$ cat src/rtl/project_period_counter_master.sv
// Master PWM time base: UP / DOWN / UP_DOWN period counter driving the slave sync/phase-load chain.
// Optional PERIOD_SHADOW_EN: the active period is a shadow register updated only at period boundaries.
module project_period_counter_master #(
  parameter int unsigned WIDTH = 16
) (
  input  logic             i_clk,
  input  logic             i_reset,
  input  logic             i_en,
  input  logic [1:0]       i_mode,
  input  logic [WIDTH-1:0] i_period,
  input  logic [WIDTH-1:0] i_compare_b,
  input  logic [1:0]       i_sync_sel,
  input  logic             i_sync_en,
  input  logic             i_sw_sync,
  output logic [WIDTH-1:0] o_count,
  output logic             o_dir,
  output logic             o_zero,
  output logic             o_period_match,
  output logic             o_sync,
  output logic             o_phase_en,
  output logic [WIDTH-1:0] o_period_active
);

  typedef enum logic [1:0] {ModeOff, ModeUp, ModeDown, ModeUpDown} mode_e;
  typedef enum logic [1:0] {SelZero, SelPeriod, SelCompUp, SelCompDown} sync_sel_e;

  mode_e            mode;
  sync_sel_e        sync_sel;
  logic             counting;
  logic [WIDTH-1:0] count_q, count_d, count_up, count_dn;
  logic             dir_q, dir_d;
  logic             zero_q, zero_d;
  logic             match_q, match_d;
  logic             sync_q, sync_d;
  logic             sw_hit, ev_hit;
  logic [WIDTH-1:0] period_active, period_next;

  assign mode     = mode_e'(i_mode);
  assign sync_sel = sync_sel_e'(i_sync_sel);
  assign counting = (mode != ModeOff);
  assign count_up = count_q + WIDTH'(1);
  assign count_dn = count_q - WIDTH'(1);

`ifdef PERIOD_SHADOW_EN
  logic [WIDTH-1:0] shadow_q;
  logic             shadow_load;

  assign shadow_load   = !i_en || (counting && (i_sw_sync || count_d == '0));
  assign period_active = shadow_q;
  assign period_next   = shadow_load ? i_period : shadow_q;

  always_ff @(posedge i_clk) begin
    if (i_reset) begin
      shadow_q <= '0;
    end else begin
      shadow_q <= period_next;
    end
  end
`else
  assign period_active = i_period;
  assign period_next   = i_period;
`endif

  // Reloads always take i_period: with shadowing it is the value being loaded into the shadow.
  always_comb begin
    count_d = count_q;
    dir_d   = dir_q;
    sw_hit  = 1'b0;
    if (i_en && counting) begin
      if (i_sw_sync) begin
        sw_hit  = 1'b1;
        count_d = (mode == ModeDown) ? i_period : '0;
        dir_d   = (mode == ModeDown);
      end else begin
        case (mode)
          ModeUp: begin
            dir_d   = 1'b0;
            count_d = (count_q >= period_active) ? '0 : count_up;
          end
          ModeDown: begin
            dir_d   = 1'b1;
            count_d = (count_q == '0) ? i_period : count_dn;
          end
          ModeUpDown: begin
            if (period_active == '0) begin
              count_d = '0;
              dir_d   = 1'b0;
            end else if (count_q == '0 || (!dir_q && count_q < period_active)) begin
              count_d = count_up;
              dir_d   = (count_up == period_active);
            end else begin
              count_d = count_dn;
              dir_d   = (count_dn != '0);
            end
          end
          default: ;
        endcase
      end
    end
  end

  // Events are decoded from the next count so the pulse lines up with the event value on o_count.
  always_comb begin
    ev_hit = 1'b0;
    unique case (sync_sel)
      SelZero:     ev_hit = (count_d == '0);
      SelPeriod:   ev_hit = (count_d == period_next);
      SelCompUp:   ev_hit = (count_d == i_compare_b) && !dir_d;
      SelCompDown: ev_hit = (count_d == i_compare_b) && dir_d;
      default:     ev_hit = 1'b0;
    endcase
    sync_d  = i_en && counting && i_sync_en && (sw_hit || ev_hit);
    zero_d  = i_en ? (count_d == '0) : zero_q;
    match_d = i_en ? (count_d == period_next) : match_q;
  end

  always_ff @(posedge i_clk) begin
    if (i_reset) begin
      count_q <= '0;
      dir_q   <= 1'b0;
      zero_q  <= 1'b1;
      match_q <= 1'b0;
      sync_q  <= 1'b0;
    end else begin
      count_q <= count_d;
      dir_q   <= dir_d;
      zero_q  <= zero_d;
      match_q <= match_d;
      sync_q  <= sync_d;
    end
  end

  assign o_count         = count_q;
  assign o_dir           = dir_q;
  assign o_zero          = zero_q;
  assign o_period_match  = match_q;
  assign o_sync          = sync_q;
  assign o_phase_en      = sync_q;
  assign o_period_active = period_active;

endmodule

$ cat config.mk
export PLATFORM = asap7
export DESIGN_NAME = project_period_counter_master
export DESIGN_NICKNAME = d
export VERILOG_FILES = /design/src/rtl/project_period_counter_master.sv
export SDC_FILE = /design/constraint.sdc
export NUM_CORES = 1
export LEC_CHECK = 0
export ABC_AREA = 1
export BUFFER_PORTS_ARGS = -buffer_cell BUFx2_ASAP7_75t_R
export CAP_MARGIN = 20
export CORE_AREA = 1 1 12.1 12.3
export CORNER = WC
export DETAILED_ROUTE_END_ITERATION = 10
export DIE_AREA = 0 0 13.1 13.3
export PLACE_DENSITY = 0.81
export REMOVE_ABC_BUFFERS = 1
export SLEW_MARGIN = 20
export SYNTH_ARGS = -nofsm -noshare
export SYNTH_HDL_FRONTEND = slang
export SYNTH_SLANG_ARGS = --single-unit
$ cat constraint.sdc
# times in ps, capacitances in fF
create_clock -name i_clk -period 930 [get_ports i_clk]
set_input_delay 139.5 -clock i_clk [delete_from_list [all_inputs] [get_ports i_clk]]
set_output_delay 139.5 -clock i_clk [all_outputs]
set_load 1 [all_outputs]
* Yosys cells after proc, flatten, opt, wreduce, memory -nomap -nowiden *
Index checks and enable logic that the tools add are counted.

storage, ports and cells
  logic and storage cells = 50
  register bits after elaboration = 20
  bits of input ports = 41
  output and inout bits = 37

operators by class
  eq/ne operators = 9
  add/subtract/negate cells = 2
  multiplexer cells = 16
  reduce and logical (&&, ||, !) cells = 16
  order comparisons = 2

operators by type and width
  kind                   count
  $mux 16                7
  $eq 16x16->1           3
  $logic_not 16->1       3
  $pmux 16 s3            1
  $add 16x1->16 const B  1
  $ge 16x16->1           1
  $lt 16x16->1           1
  $reduce_bool 16->1     1
  $sub 16x1->16 const B  1
  $eq 2x2->1 const B     4
  $logic_and 1x1->1      6
  $mux 1                 6
  $eq 2x1->1 const B     2
  $pmux 1 s4             1
  $pmux 1 s3             1
  $logic_not 1->1        2
  $logic_not 2->1        1
  $logic_or 1x1->1       2
  $reduce_bool 2->1      1

* Depth between registers and ports, before layout *
  depth after elaboration = 13
  depth in mapped cells = 23
  mapped depth without buffers = 22

* Least setup slack after synthesis *
Ideal clock, no wire load.

  path type = input -> register
  start point = input port i_period[9]
  end point = register sync_q (netlist: o_phase_en)
  path buffers = 2
  path slack = 185.8 ps
  stages on the path = 18
  data arrival time = 714.2 ps
  library setup time = 30.0 ps
  required time = 900.0 ps
  cell sequence = BUFx3 > OR4x1 > NOR2x1 > AOI21x1 > INVx2 > BUFx2 > AOI21x1 > OAI21x1 > AOI21x1 > OAI21x1 > XNOR2x2 > AOI21x1 > NAND2x1 > NOR2x1 > NAND2x1 > OAI21x1 > OAI21x1 > AOI21x1

between the ends
  longest elaborated chain between the ends = 13
  elaborated cells on any way between the ends = 28

RTL lines
  item                                             RTL line  RTL
  start, declared                                  10        input logic [WIDTH-1:0] i_period,
  $lt 16x16->1                                     88        end else if (count_q == '0 || (!dir_q && count_q < period_active)) begin
  $logic_and 1x1->1                                88
  $logic_or 1x1->1                                 88
  $mux 16 or $mux 1 (tied branches)                88
  $mux 16 or $mux 1 (tied branches)                85        if (period_active == '0) begin
  $pmux 16 s3 or $pmux 1 s3 (tied branches)        75        case (mode)
  $mux 16 or $mux 1 (tied branches)                70        if (i_sw_sync) begin
  $mux 16 or $mux 1 (tied branches)                69        if (i_en && counting) begin
  $eq 16x16->1 or $logic_not 1->1 (tied branches)  108, 109
  $logic_and 1x1->1 (on tied branches)             109, 108
  $pmux 1 s4 *                                     105       unique case (sync_sel)
  $logic_or 1x1->1 *                               112       sync_d = i_en && counting && i_sync_en && (sw_hit || ev_hit);
  $logic_and 1x1->1 *                              112
  end signal, assigned                             129       sync_q <= sync_d;
  end, declared                                    34        logic sync_q, sync_d;

Every way passes the cells marked *; elsewhere a longest branch is shown, timed or not.
A chain may end at the register's enable or synchronous reset.

* Worst setup path in the final report *
  start point = register count_q[0] (netlist: o_count[0])
  end point = register sync_q (netlist: o_phase_en)

between the ends
  longest elaborated chain between the ends = 13
  elaborated cells on any way between the ends = 30

RTL lines
  item                                             RTL line  RTL
  start, declared                                  30        logic [WIDTH-1:0] count_q, count_d, count_up, count_dn;
  start signal, assigned                           125       count_q <= count_d;
  $lt 16x16->1                                     88
  $logic_and 1x1->1                                88
  $logic_or 1x1->1                                 88
  $mux 16 or $mux 1 (tied branches)                88
  $mux 16 or $mux 1 (tied branches)                85
  $pmux 16 s3 or $pmux 1 s3 (tied branches)        75
  $mux 16 or $mux 1 (tied branches)                70
  $mux 16 or $mux 1 (tied branches)                69
  $eq 16x16->1 or $logic_not 1->1 (tied branches)  108, 109
  $logic_and 1x1->1 (on tied branches)             109, 108
  $pmux 1 s4 *                                     105
  $logic_or 1x1->1 *                               112
  $logic_and 1x1->1 *                              112

Marked as above.

==> results.json <==
{
  "yosys_warnings": 1,
  "p_switching_w": 0.0000629,
  "tritoncts": "done",
  "powerDensity_mw_per_mm2": 1630,
  "p_sw_frac": 0.500,
  "worstMarginPinSlew_ps": 233,
  "cts.reportedPaths.clkPinSlew_ps": 43,
  "grt_max_degree": 17,
  "routedWlPerCell_um": 2.18,
  "drv_cap": 0,
  "synth_area_leaders": "NOR2x1_ASAP7_75t_R 13%, AOI21x1_ASAP7_75t_R 11%, NAND2x1_ASAP7_75t_R 8.7%",
  "clock_path_buffers": 2,
  "critical_path.startpoint_type": "register",
  "grt.overflow.total": 0,
  "routabilityCongestion": 0.604,
  "die_w_um": 13.1,
  "cts-buffers-inserted": 3,
  "timing.critical_path.fanout_max": 8,
  "seqPwrFrac": 0.201,
  "synth-main-ff-cell": "DFFHQNx1_ASAP7_75t_R",
  "instances_no_fill": 799,
  "first_global_vias": 5343,
  "max_freq_ghz": 1.18,
  "timing.final.max_slew_violations": 0,
  "postCtsSetupRepairBufs": 0,
  "fp-row-count": 41,
  "power_frac_clock": 0.103,
  "timing.final.setup_violations": 0,
  "period_share": 0.911,
  "drt_iter0_markers": 81,
  "synth.distinct_cells": 41,
  "synth-seq-cells": 20,
  "netlist.top_cell.by_area": "NOR2x1_ASAP7_75t_R",
  "final_net_count": 759,
  "io_buffers": 77,
  "pin_count": 78,
  "vias_per_inst": 7.07,
  "cp.required_ps": 990,
  "start_util": 0.590,
  "placed_cells_incl_taps": 795,
  "worstSkewPairLatency_ps": 80,
  "worst-endpoint-arrival_ps": 907,
  "hold_buffers": 0,
  "dp_hpwl_um": 1440,
  "ys_async_sr_fraction": 0,
  "pwr-share-comb": 0.697,
  "top_cells_by_instance_count_after_synthesis": "107 x NOR2x1_ASAP7_75t_R, 86 x INVx1_ASAP7_75t_R, 72 x NAND2x1_ASAP7_75t_R",
  "cellInternalPower_w": 0.0000620,
  "final_antenna_net_count": 0,
  "hold_viol": 0,
  "die_h_um": 13.3,
  "worst_hold_path_type": "input port to register",
  "syn_area_um2": 72.3,
  "drive_above_1_share": 0.321,
  "final_core_util": 0.628,
  "leakagePower_nw": 813,
  "grt_first_pass_wirelength_um": 2700,
  "design.die.area_um2": 174,
  "setup_repair_after_global_routing_missed_its_margin": "no",
  "timing.setup.critical_path_class": "register to register",
  "most_frequent_cell_after_synthesis": "NOR2x1_ASAP7_75t_R",
  "fillers": 691,
  "detailroute.via_count": 5646,
  "synthesis.instances": 671,
  "flow.area_growth_from_synthesis_pct": 6.41,
  "htree_levels": 1,
  "grt_usage": 0.122,
  "route.detailed.drc": 0,
  "outcome": "complete, no violations",
  "core_area_um2": 123,
  "worst_slew_margin_rel": 0.271,
  "critical_path.endpoint_type": "register",
  "seq_area_frac_synth": 0.0806,
  "fraction_of_post_synthesis_cell_area_in_the_top_cell_type_by_area": 0.129,
  "clkSinkCount": 20,
  "fin_skew_ps": 5.17,
  "count_of_instances_resized_after_the_clock_tree_is_built": 0,
  "finalSetupTns_ps": 0,
  "ir_drop_mv": 0.747,
  "syn_avg_cell_area_um2": 0.108,
  "ctsRootBufferMaster": "BUFx4_ASAP7_75t_R",
  "dr.pass1.iters": 3,
  "period_minus_slack_ps": 847,
  "n_antenna_cell": 0,
  "wirelength_um": 1740
}
## metrics by stage
step	hold slack, ps	cell area [um2]	total power, W	setup WS, ps
after floorplan	94.9	67.8	0.0000955	59.3
after global placement	102	76.6	0.000112	88.2
after detailed placement	105	76.6	0.000113	83.0
after CTS	77.8	77.0	0.000125	87.8
after global routing	76.6	77.0	0.000130	54.1
final	77.3	77.0	0.000126	82.6
## power by group through the flow
stage               registers [W]  clock network (W)  logic [W]
finish                  0.0000252          0.0000129  0.0000876
global route            0.0000254          0.0000136  0.0000910
CTS                     0.0000252          0.0000130  0.0000870
detailed placement      0.0000260                  0  0.0000868
global placement        0.0000260                  0  0.0000858
floorplan               0.0000262                  0  0.0000693
## final cells by class
class,count,area [um2],area share
clock buffer,3,0.306,0.00398
multi-input combinational,503,57.2,0.743
tap,82,2.39,0.0311
clock inverter,1,0.0729,0.000947
inverter,102,4.75,0.0618
timing repair buffer,88,6.42,0.0834
sequential,20,5.83,0.0758
## path summary, 6_finish.rpt
check / start / end / slack, ps / cells after the start
setup / recovery: o_count[0]$_SDFF_PP0_ / o_phase_en$_SDFF_PP0_ / 83 / 20
hold / removal: i_en / o_period_match$_SDFFE_PP0P_ / 77 / 2
setup reg to reg: o_count[0]$_SDFF_PP0_ / o_phase_en$_SDFF_PP0_ / 83 / 20
hold reg to reg: o_period_match$_SDFFE_PP0P_ / o_period_match$_SDFFE_PP0P_ / 105 / 2
## worst max-delay path: stages (launching register included)
cell                  delay [ps]
DFFHQNx1_ASAP7_75t_R         140
NAND2x2_ASAP7_75t_R           54
NOR2x2_ASAP7_75t_R            34
NAND2x2_ASAP7_75t_R           36
NOR3x2_ASAP7_75t_R            42
NAND2x2_ASAP7_75t_R           40
NOR2x2_ASAP7_75t_R            30
NAND3x2_ASAP7_75t_R           53
NAND2x2_ASAP7_75t_R           54
NAND2x1_ASAP7_75t_R           47
OAI21x1_ASAP7_75t_R           26
AOI21x1_ASAP7_75t_R           22
OAI21x1_ASAP7_75t_R           42
XNOR2x1_ASAP7_75t_R           46
NOR2x1_ASAP7_75t_R            25
NAND2x1_ASAP7_75t_R           22
NOR2x1_ASAP7_75t_R            24
NAND2x1_ASAP7_75t_R           23
AOI21x1_ASAP7_75t_R           22
OAI21x1_ASAP7_75t_R           18
AOI21x1_ASAP7_75t_R           19
## flip-flops by register name, indices dropped and copies added (netlist names)
| signal | flops |
|---|---|
| o_dir | 1 |
| o_phase_en | 1 |
| o_count | 16 |
| o_period_match | 1 |
| o_zero | 1 |
## routing by layer
layer,wire length (um),vias to the layer above,GRT usage,part of all wire
M1,-,2158,-,-
M2,581,3021,0.284,0.33
M3,862,420,0.256,0.50
M4,250,47,0.0287,0.14
M5,45,0,0.0236,0.026
M6,0,0,0,0
M7,0,-,0,0
## cells in the final DEF (no fill, tap or decap)
cell type,count
AO21x1_ASAP7_75t_R,30
XNOR2x1_ASAP7_75t_R,7
DFFHQNx1_ASAP7_75t_R,20
NOR3x1_ASAP7_75t_R,4
OAI21x1_ASAP7_75t_R,54
OA22x2_ASAP7_75t_R,2
NAND2x1_ASAP7_75t_R,72
OAI22x1_ASAP7_75t_R,1
OR4x1_ASAP7_75t_R,4
OR3x1_ASAP7_75t_R,3
AOI211x1_ASAP7_75t_R,1
NOR2x1_ASAP7_75t_R,107
XOR2x1_ASAP7_75t_R,5
NAND3x1_ASAP7_75t_R,17
NAND3x2_ASAP7_75t_R,4
AND2x2_ASAP7_75t_R,26
OA211x2_ASAP7_75t_R,1
AOI21x1_ASAP7_75t_R,66
INVx1_ASAP7_75t_R,86
INVx3_ASAP7_75t_R,5
OR2x2_ASAP7_75t_R,2
BUFx2_ASAP7_75t_R,88
AND5x1_ASAP7_75t_R,2
AND4x1_ASAP7_75t_R,2
AO22x1_ASAP7_75t_R,1
NOR3x2_ASAP7_75t_R,2
NAND2x2_ASAP7_75t_R,11
OA21x2_ASAP7_75t_R,10
AND3x1_ASAP7_75t_R,3
NOR2x2_ASAP7_75t_R,9
MAJx2_ASAP7_75t_R,1
AND2x4_ASAP7_75t_R,1
AOI22x1_ASAP7_75t_R,2
BUFx4_ASAP7_75t_R,3
XNOR2x2_ASAP7_75t_R,17
XOR2x2_ASAP7_75t_R,36
INVx2_ASAP7_75t_R,12
## logic make-up after synthesis
| logic type | Yosys count | share of synthesized area |
|---|---|---|
| fa+ha+maj | 1 | 0.00181 |
| buf+inv | 148 | 0.129 |
| simple gates | 269 | 0.382 |
| compound gates | 168 | 0.260 |
| flops | 20 | 0.0806 |
| xor+xnor | 65 | 0.147 |
Note: power is estimated with default switching activity, not from simulation.
